`src/rtl/systema_btn_svc.sv`:
```
// Button PIO service: writes the IRQ mask once, then reads/clears edge capture on irq or poll and reports events.
// Latency: leaving IDLE to the clear write is 3 cycles; event record and counters update at the end of the clear cycle.
// Backpressure: an unaccepted event absorbs later captures by OR-merge and raises evt_ovf; the bus side never stalls.
module systema_btn_svc #(
  parameter logic [1:0]  IRQ_MASK    = 2'b11,
  parameter int unsigned POLL_CYCLES = 50000
) (
  input  logic        clk,
  input  logic        reset_n,
  output logic [1:0]  address,
  output logic        chipselect,
  output logic        write_n,
  output logic [31:0] writedata,
  input  logic [31:0] readdata,
  input  logic        irq,
  output logic        evt_valid,
  input  logic        evt_ready,
  output logic [1:0]  evt_bits,
  output logic        evt_ovf,
  output logic [1:0]  btn_level,
  output logic [15:0] cnt0,
  output logic [15:0] cnt1
);

  typedef enum logic [2:0] {
    S_INIT,
    S_IDLE,
    S_RD_ADDR,
    S_RD_DATA,
    S_CLR
  } state_t;

  localparam logic [31:0] POLL_LAST = (POLL_CYCLES == 0) ? 32'd0 : 32'(POLL_CYCLES - 1);

  state_t      state;
  logic [31:0] timer;
  logic [1:0]  cap;

  // Only the two button bits of the PIO data path carry meaning.
  logic unused_rd;
  assign unused_rd = ^readdata[31:2];

  // Single FSM: registered bus outputs always describe the current state's bus cycle.
  always_ff @(posedge clk or negedge reset_n) begin
    if (!reset_n) begin
      state      <= S_INIT;
      address    <= 2'd0;
      chipselect <= 1'b0;
      write_n    <= 1'b1;
      writedata  <= 32'd0;
      evt_valid  <= 1'b0;
      evt_bits   <= 2'b00;
      evt_ovf    <= 1'b0;
      btn_level  <= 2'b00;
      cnt0       <= 16'd0;
      cnt1       <= 16'd0;
      timer      <= 32'd0;
      cap        <= 2'b00;
    end else begin
      // Consumer handshake retires the record; a clear cycle below takes precedence.
      if (evt_valid && evt_ready) begin
        evt_valid <= 1'b0;
        evt_bits  <= 2'b00;
        evt_ovf   <= 1'b0;
      end

      case (state)
        S_INIT: begin
          // Reset leaves the bus idle, so the first INIT cycle sets up the mask
          // write and the next one (chipselect already high) retires it.
          if (!chipselect) begin
            address    <= 2'd2;
            chipselect <= 1'b1;
            write_n    <= 1'b0;
            writedata  <= {30'd0, IRQ_MASK};
          end else begin
            state      <= S_IDLE;
            address    <= 2'd0;
            chipselect <= 1'b0;
            write_n    <= 1'b1;
            writedata  <= 32'd0;
          end
        end

        S_IDLE: begin
          btn_level <= readdata[1:0];
          timer     <= timer + 32'd1;
          if (irq || (POLL_CYCLES != 0 && timer == POLL_LAST)) begin
            timer      <= 32'd0;
            state      <= S_RD_ADDR;
            address    <= 2'd3;
            chipselect <= 1'b1;
            write_n    <= 1'b1;
          end
        end

        S_RD_ADDR: begin
          state <= S_RD_DATA;
        end

        S_RD_DATA: begin
          cap <= readdata[1:0];
          if (readdata[1:0] != 2'b00) begin
            state     <= S_CLR;
            write_n   <= 1'b0;
            writedata <= 32'h3;
          end else begin
            state      <= S_IDLE;
            address    <= 2'd0;
            chipselect <= 1'b0;
            write_n    <= 1'b1;
          end
        end

        S_CLR: begin
          cnt0 <= cnt0 + {15'd0, cap[0]};
          cnt1 <= cnt1 + {15'd0, cap[1]};
          if (!evt_valid || evt_ready) begin
            evt_bits  <= cap;
            evt_valid <= 1'b1;
            evt_ovf   <= 1'b0;
          end else begin
            evt_bits  <= evt_bits | cap;
            evt_valid <= 1'b1;
            evt_ovf   <= 1'b1;
          end
          state      <= S_IDLE;
          address    <= 2'd0;
          chipselect <= 1'b0;
          write_n    <= 1'b1;
          writedata  <= 32'd0;
        end

        default: state <= S_INIT;
      endcase
    end
  end

endmodule

```
`config.mk`:
```
export PLATFORM = asap7
export DESIGN_NAME = systema_btn_svc
export DESIGN_NICKNAME = d
export VERILOG_FILES = /design/src/rtl/systema_btn_svc.sv
export SDC_FILE = /design/constraint.sdc
export NUM_CORES = 1
export LEC_CHECK = 0
export ABC_AREA = 1
export BUFFER_PORTS_ARGS = -buffer_cell BUFx2_ASAP7_75t_R
export CORE_MARGIN = 0.5
export CORE_UTILIZATION = 35
export CORNER = WC
export DETAILED_ROUTE_END_ITERATION = 7
export GPL_TIMING_DRIVEN = 0
export PLACE_DENSITY_LB_ADDON = 0.15
export SETUP_SLACK_MARGIN = 30.0
export SYNTH_ARGS = -nofsm -noshare
export SYNTH_HDL_FRONTEND = slang
export SYNTH_SLANG_ARGS = --single-unit
```
`constraint.sdc`:
```
# times in ps, capacitances in fF
create_clock -name clk -period 480 [get_ports clk]
set_input_delay 72 -clock clk [delete_from_list [all_inputs] [get_ports clk]]
set_output_delay 72 -clock clk [all_outputs]
set_load 3 [all_outputs]
```
## Yosys cells after proc, flatten, opt, wreduce, memory -nomap -nowiden

Index checks and enable logic that the tools add are counted.

- Memory bits (writable): 0
- ROM bits: 0
- Memories: 0
- Bits of input ports: 36
- Output and inout port bits: 74
- Logic and storage cells: 65
- Flip-flop bits (word level): 111
- Latch bits: 0

- $add $sub $neg: 3
- Shift operators: 0
- Reduce and logical (&&, ||, !) cells: 13
- Muxes and demuxes: 26
- Magnitude comparators: 0
- Multipliers: 0
- Bitwise operators: 1
- Div/mod/pow operators: 0
- Equal/unequal tests: 9

Operators with widths:

| cell | count |
|---|---|
| $pmux 32 s3 | 1 |
| $mux 32 | 2 |
| $add 16x1->16 | 2 |
| $add 32x1->32 const B | 1 |
| $eq 32x16->1 const B | 1 |
| $pmux 3 s5 | 1 |
| $mux 2 | 7 |
| $mux 1 | 9 |
| $mux 3 | 3 |
| $ne 2x2->1 const B | 4 |
| $pmux 1 s4 | 2 |
| $pmux 2 s4 | 1 |
| $eq 3x2->1 const B | 2 |
| $reduce_and 2->1 | 3 |
| $reduce_bool 2->1 | 2 |
| $reduce_bool 4->1 | 1 |
| $eq 3x1->1 const B | 1 |
| $eq 3x3->1 const B | 1 |
| $logic_not 3->1 | 1 |
| $reduce_and 3->1 | 1 |
| $reduce_bool 3->1 | 1 |
| $logic_or 1x1->1 | 2 |
| $or 2x2->2 | 1 |
| $logic_and 1x1->1 | 1 |
| $logic_not 1->1 | 1 |

## Logic depth before layout (Yosys ltp)

Gate-level depths: netlist of the first run.

- Word-level depth: 4
- Mapped depth: 10
- Depth with buffers taken out: 9

## Worst setup path after synthesis of the first run

Ideal clock, no wire load.

- Path type: register to register
- From: reg timer[8]
- To: reg timer[15]
- Data arrival time: 376.2 ps
- Period minus slack after synthesis: 416.9 ps
- Path buffers: 2
- Library setup time: 40.7 ps
- Required time: 439.3 ps
- Setup slack: 63.1 ps
- Stages on the path, launching flop included: 10
- Cell sequence: DFFASRHQNx1 NOR2x2 AND2x2 NAND2x1 NOR2x1 AOI21x1 BUFx6f NAND2x2 BUFx12f OAI22x1

- Longest elaborated chain between the ends: 3
- Elaborated cells between the ends (all ways): 4
- Those cells by class: 1 x add/sub; 1 x eq/ne; 1 x mux; 1 x reduce/logical

RTL lines:

| item | line | RTL |
|---|---|---|
| start, declared | 36 | `logic [31:0] timer;` |
| start signal, assigned | 87 | `timer <= timer + 32'd1;` |
| branches (longest 2 deep; another with $add 32x1->32) | -- |  |
| $mux 32 * | 88 | `if (irq \|\| (POLL_CYCLES != 0 && timer == POLL_LAST)) begin` |

Every way passes the cells marked *.
A chain may end at the register's enable or synchronous reset.

## Worst setup path in the final report of the first run

- From: reg timer[6]
- To: reg timer[18]

The elaborated chain is that of the path after synthesis.

==> results of run 1 <==
per-stage QoR:
step / hold slack, ps / total power, uW / std cells / instance area [um^2]
global route: 1.96 / 460 / 903 / 95.8
CTS: 2.59 / 441 / 887 / 94.5
finish: 8.16 / 440 / 903 / 95.8
floorplan: 29.2 / 294 / 701 / 84.4
global placement: 84.5 / 335 / 860 / 91.2
detailed placement: 86.1 / 337 / 862 / 91.9
layer usage:
metal / GRT usage (%) / part of all wire (%)
M2: 17.5 / 43
M3: 14.6 / 49
M4: 1.83 / 5.3
M5: 1.81 / 2.8
M6: 0 / 0
M7: 0 / 0
area by class of cell:
type	instances	area, um^2
Clock inverter	6	0.846
Timing Repair Buffer	76	6.14
Sequential cell	79	29.9
Fill cell	1192	127
Tap cell	110	3.21
Inverter	75	3.37
Tie cell	109	4.77
Buffer	61	5.54
Clock buffer	10	1.12
Multi-Input combinational cell	377	40.8
critical path, cell delays in order, from the launching register on:
cell	delay, ps
DFFASRHQNx1	117
BUFx2	45
NOR2x1	31
NAND2x2	23
NOR2x2	33
AND2x2	59
NAND2x1	31
NAND2x1	24
NAND2x1	18
OAI21x1	23
worst max path at each step:
stage	from	to
floorplan	timer[8]	timer[15]
global placement	timer[0]	timer[28]
detailed placement	timer[6]	timer[28]
CTS	timer[2]	timer[11]
global route	timer[6]	timer[18]
finish	timer[6]	timer[18]
flip-flops by register name, indices dropped and copies added, names as in the netlist:
register / count
btn_level: 2
writedata: 1
evt_bits: 2
evt_valid: 1
write_n: 1
address: 1
chipselect: 1
cnt0: 16
cnt1: 16
timer: 32
state: 3
evt_ovf: 1
cap: 2
cell families after synthesis:
| kind of cell | Yosys count | synth area share [%] |
|---|---|---|
| XOR/XNOR | 40 | 8.04 |
| buffers and inverters | 136 | 11.1 |
| AO/OA/AOI/OAI | 95 | 13.4 |
| flip-flops | 79 | 37.5 |
| other | 2 | 0.110 |
| AND/OR/NAND/NOR | 242 | 29.7 |
cells in the mapped netlist:
cell type,count,area share [%]
DFFASRHQNx1,79,38
NOR2x1,78,8.6
NAND2x1,77,8.4
INVx1,71,3.9
BUFx2,38,3.5
XOR2x2,30,6.0
OAI21x1,29,4.2
AO21x1,26,2.9
AND3x1,23,2.5
OAI22x1,18,3.3
AND2x2,13,1.4
BUFx3,13,1.4
AOI21x1,10,1.5
NAND2x2,10,1.8
NOR3x1,10,2.0
OA21x2,10,1.3
XNOR2x2,10,2.0
AND4x1,8,1.0
NAND3x1,8,1.6
NOR2x2,8,1.5
BUFx6f,6,1.1
OR3x1,4,0.44
INVx2,3,0.22
BUFx12f,2,0.66
BUFx4f,2,0.29
AND2x4,1,0.18
AND3x2,1,0.13
AO32x1,1,0.15
INVx3,1,0.091
OA211x2,1,0.15
OR2x2,1,0.11
TIEHIx1,1,0.055
TIELOx1,1,0.055
power breakdown:
part           internal (uW)  total, uW  switching [uW]
Combinational           72.7        202             128
Sequential               124        137            12.6
Clock                   40.2        102            61.5
repair_timing:
action,CTS,global route
hold buffers,3,0
hold endpoints to repair,14,0
setup endpoints to repair,21,29
resized for setup,0,1
pin swaps,0,1
setup buffers,6,16
gates cloned,0,0
==> summary.md, run 1 <==
| Metric | Value |
|---|---|
| Wire length on M2 | 647 um |
| Fmax | 2300 MHz |
| All-Layer GR Usage | 7.30% |
| Slew HR | 53.3% |
| N_diodes | 0 |
| Setup slack after layout | 46.0 ps |
| Reg2reg setup slack | 46 ps |
| Port bufs | 49 |
| Register area share after synthesis | 37.5% |
| Worst vdd rail ir drop | 2.07 mV |
| Vias | 5311 |
| HP Start | evt_ready |
| Worst Hold Depth | 3 |
| # DRC | 0 |
| Starting DRT DRC Count | 88 |
| Clock latency on the worst-skew pair | 96 ps |
| Wire per inst | 1.68 um |
| M3 Wirelength | 746 um |
| Share of layout cells above drive strength 1 | 30.6% |
| # IOs | 110 |
| Total negative slack | 0 ps |
| FF-to-FF path depth | 9 |
| Max Cap Violations | 0 |
| Final Cycle Share | 90.4% |
| Core area | 223 um^2 |
| Syn_area_per_cell | 0.134 um^2 |
| Routed M4 length | 80 um |
| Critical path required time | 548 ps |
| Post-route ant nets | 0 |
| Grt ovf | 0 |
| Horiz. Die Dim | 16.1 um |
| Shortest period the worst path allows | 434 ps |
| Chip Height | 16.1 um |
| Clock transition at path regs | 44 ps |
| Final count of negative-setup-slack endpoints | 0 |
| First-pass GRT wire length | 2470 um |
| Worst setup EP type | register |
| Starting density of the core | 35.8% |
| YS warnings | 1 |
| Crit Path Category | register to register |
| Vias/cell | 5.88 |
| Inserted Clock Buffers | 9 |
| Status | finished clean |
| RSZ-0062 raised after global routing | true |
| DRT Pass-1 Iters | 3 |
| Transition time at the pin with the least slew margin | 149 ps |
| Finished Core Util | 43.0% |
| Min-delay worst type | primary input to register |
| WL final | 1520 um |
| Synth Cell Area | 79.8 um^2 |
| Detailed Place HPWL | 1160 um |
| Area grow syn2layout | 20.1% |
| Commonest non-fill, non-tap cells in the layout | BUFx2 (110), DFFASRHQNx1 (79), TIEHIx1 (79) |
| Num rows | 55 |
| Nets | 824 |
| Final hold vios | 0 |
| Power density over the cells | 4590 nW/um^2 |
| Max Clock Skew | 8.05 ps |
| Worst r2r dst | timer[18] |
| Synth unique cells | 33 |
| CTS H-tree depth | 3 |
| Reg2Reg Launch Point | timer[6] |
| Die area | 259 um^2 |
| Leakage | 1.09 uW |
| Clk sinks | 79 |
| Commonest non-fill, non-tap cell in the layout | BUFx2 |
| Worst-case clock buffer depth | 2 |
| Worst hold endpoint | evt_valid |
| Slew Viols, Final | 0 |
| Post-Synthesis Cells | 594 |
| Largest net degree at the start of global routing | 34 |
| GPL Wtd Cong | 0.536 |
| Vias in the first global route | 5033 |
| Pre-CTS WS | 24.1 ps |
| CP Max Fanout | 5 |
| Root buffer cell | BUFx4 |
| WP data arrival | 502 ps |
| Yosys reg bits | 79 |
| CTS tree | done |
| Setup crit start kind | register |
No activity file was read; power rests on OpenSTA's default activity.
==> inputs of run 2 (changes only) <==
--- a/config.mk
+++ b/config.mk
@@ -8,12 +8,13 @@
 export ABC_AREA = 1
 export BUFFER_PORTS_ARGS = -buffer_cell BUFx2_ASAP7_75t_R
 export CORE_MARGIN = 0.5
-export CORE_UTILIZATION = 35
+export CORE_UTILIZATION = 57
 export CORNER = WC
 export DETAILED_ROUTE_END_ITERATION = 7
 export GPL_TIMING_DRIVEN = 0
 export PLACE_DENSITY_LB_ADDON = 0.15
 export SETUP_SLACK_MARGIN = 30.0
+export SKIP_CTS_REPAIR_TIMING = 1
 export SYNTH_ARGS = -nofsm -noshare
 export SYNTH_HDL_FRONTEND = slang
 export SYNTH_SLANG_ARGS = --single-unit
==> run 2 against run 1 <==
Effect of this change: combinational power hardly changed; clock skew is 1.9 ps lower; highest routed layer unchanged; die area is 36% lower; via count is 0.41% higher; global-route usage is 3.8 points higher; critical path depth is 3 lower; utilization is 26 points higher; setup slack worse by 3.6 ps.
==> summary.md, run 2 (synthesized netlist as in run 1, its figures left out) <==
| Metric | Value |
|---|---|
| CP Max Fanout | 10 (was 5) |
| Final hold vios | 0 (unchanged) |
| Non-filler cells, final | 873 (was 903) |
| Status | finished clean (unchanged) |
| CP startpoint | state[2] (was timer[6]) |
| Slew Viols, Final | 0 (unchanged) |
| Starting DRT DRC Count | 85 (was 88) |
| Clock Power Share | 23.7% (was 23.1%) |
| First-pass GRT wire length | 2330 um (was 2470 um) |
| Min-delay worst type | primary input to register (unchanged) |
| Leakage | 1.08 uW (was 1.09 uW) |
| Transition time at the pin with the least slew margin | 184 ps (was 149 ps) |
| Root buffer cell | BUFx4 (unchanged) |
| Internal power | 250 uW (was 237 uW) |
| Setup slack after layout | 42.4 ps (was 46.0 ps) |
| # IOs | 110 (unchanged) |
| Sw Ratio | 43.2% (was 45.9%) |
| Post-route ant nets | 0 (unchanged) |
| Port bufs | 49 (unchanged) |
| Clock latency on the worst-skew pair | 93 ps (was 96 ps) |
| Core area | 137 um^2 (was 223 um^2) |
| Largest net degree at the start of global routing | 36 (was 34) |
| Final count of negative-setup-slack endpoints | 0 (unchanged) |
| Worst-case clock buffer depth | 2 (unchanged) |
| Total negative slack | 0 ps (unchanged) |
| Power density over the cells | 4690 nW/um^2 (was 4590 nW/um^2) |
| Fill count | 751 (was 1192) |
| Setup crit start kind | register (unchanged) |
| Commonest non-fill, non-tap cell in the layout | BUFx2 (unchanged) |
| Fmax | 2290 MHz (was 2300 MHz) |
| Chip Height | 12.8 um (was 16.1 um) |
| DRT Pass-1 Iters | 4 (was 3) |
| Max Clock Skew | 6.12 ps (was 8.05 ps) |
| FF-to-FF path depth | 6 (was 9) |
| Slew HR | 42.5% (was 53.3%) |
| Die area | 165 um^2 (was 259 um^2) |
| Wire per inst | 1.63 um (was 1.68 um) |
| Worst Hold Depth | 3 (unchanged) |
| Vias in the first global route | 4962 (was 5033) |
| Worst vdd rail ir drop | 2.33 mV (was 2.07 mV) |
| Worst hold endpoint | evt_valid (unchanged) |
| Reg with most FFs | timer (unchanged) |
| RSZ-0062 raised after global routing | false (was true) |
| GPL Wtd Cong | 0.567 (was 0.536) |
| Inserted Clock Buffers | 9 (unchanged) |
| Clock transition at path regs | 37 ps (was 44 ps) |
| WL final | 1420 um (was 1520 um) |
| Horiz. Die Dim | 12.8 um (was 16.1 um) |
| Worst r2r dst | cnt0[7] (was timer[18]) |
| Max reg flops | 32 (unchanged) |
| Critical path required time | 543 ps (was 548 ps) |
| Starting density of the core | 58.4% (was 35.8%) |
| Detailed Place HPWL | 1100 um (was 1160 um) |
| HP Start | evt_ready (unchanged) |
| Clk sinks | 79 (unchanged) |
| Placed insts | 838 (was 862) |
| Vias/cell | 6.11 (was 5.88) |
| Share of layout cells above drive strength 1 | 30.0% (was 30.6%) |
| WP data arrival | 501 ps (was 502 ps) |
| Logic pwr share | 45.2% (was 45.8%) |
| Top flop regs | timer: 32 flops, cnt0: 16 flops, cnt1: 16 flops (unchanged) |
| Nets | 818 (was 824) |
| Vias | 5333 (was 5311) |
| Commonest non-fill, non-tap cells in the layout | BUFx2 (106), DFFASRHQNx1 (79), TIEHIx1 (79) (was BUFx2 (110), DFFASRHQNx1 (79), TIEHIx1 (79)) |
| Final Cycle Share | 91.2% (was 90.4%) |
| Worst setup EP type | register (unchanged) |
| CTS tree | done (unchanged) |
| N_diodes | 0 (unchanged) |
| Reg2Reg Launch Point | state[2] (was timer[6]) |
| Area grow syn2layout | 18.5% (was 20.1%) |
| Grt ovf | 0 (unchanged) |
| P_sw | 192 uW (was 202 uW) |
| All-Layer GR Usage | 11.1% (was 7.30%) |
| # DRC | 0 (unchanged) |
| CTS H-tree depth | 3 (unchanged) |
| Shortest period the worst path allows | 438 ps (was 434 ps) |
| Reg2reg setup slack | 42 ps (was 46 ps) |
| Flop pwr share | 31.1% (was 31.0%) |
| Max Cap Violations | 0 (unchanged) |
| Pre-CTS WS | 27.6 ps (was 24.1 ps) |
| Num rows | 43 (was 55) |
| Crit Path Category | register to register (unchanged) |
==> run 2: cell types whose count changed in the layout (fill, tap and decap cells not counted), sizes merged <==
cell,delta
CKINVDC,-1
INV,-4
BUF,-1
==> run 2: power by group through the flow <==
stage / sequential, uW / clock [uW] / combinational (uW)
2_1_floorplan: 140 / 0 / 154
3_3_place_gp: 142 / 0 / 190
5_1_grt: 139 / 112 / 210
3_5_place_dp: 142 / 0 / 194
4_1_cts: 139 / 107 / 195
6_report: 138 / 105 / 200
==> run 2: layout make-up <==
class	count	area [um^2]	share of cell area (%)
buffer	61	5.54	5.86
clock buffer	15	1.79	1.90
clock inverter	1	0.102	0.108
inverter	75	3.35	3.55
multi-input combinational	377	40.8	43.2
sequential	79	29.9	31.7
tap	86	2.51	2.65
tie	109	4.77	5.05
timing repair buffer	70	5.64	5.97
==> run 2: worst max-delay path by stage <==
stage	end	slack, ps
after floorplan	timer[15]	63
after global placement	timer[28]	33
after detailed placement	timer[9]	28
after CTS	timer[9]	16
after global routing	cnt0[7]	30
final	cnt0[7]	42
==> run 2: routing by layer <==
layer	global-route usage, %	wire length [um]	up-vias
M1	-	-	2092
M2	24.3	520	2919
M3	23.8	740	269
M4	2.23	114	53
M5	3.61	43	0
M6	0	0	0
M7	0	0	-
==> run 2: metrics by stage <==
stage	area (um^2)	power [uW]	hold WS, ps	utilization, %
finish	94.5	443	12.9	69.1
global placement	90.5	331	83.9	66.2
CTS	93.1	440	-23.4	68.1
global route	94.5	461	7.39	69.1
floorplan	84.4	294	29.2	-
detailed placement	91.2	336	84.8	66.7
==> run 2: critical path, stage by stage (launching register included) <==
cell	delay, ps
DFFASRHQNx1	122
INVx3	41
AND3x2	69
BUFx3	55
AND3x1	58
AO21x1	32
AND2x2	28
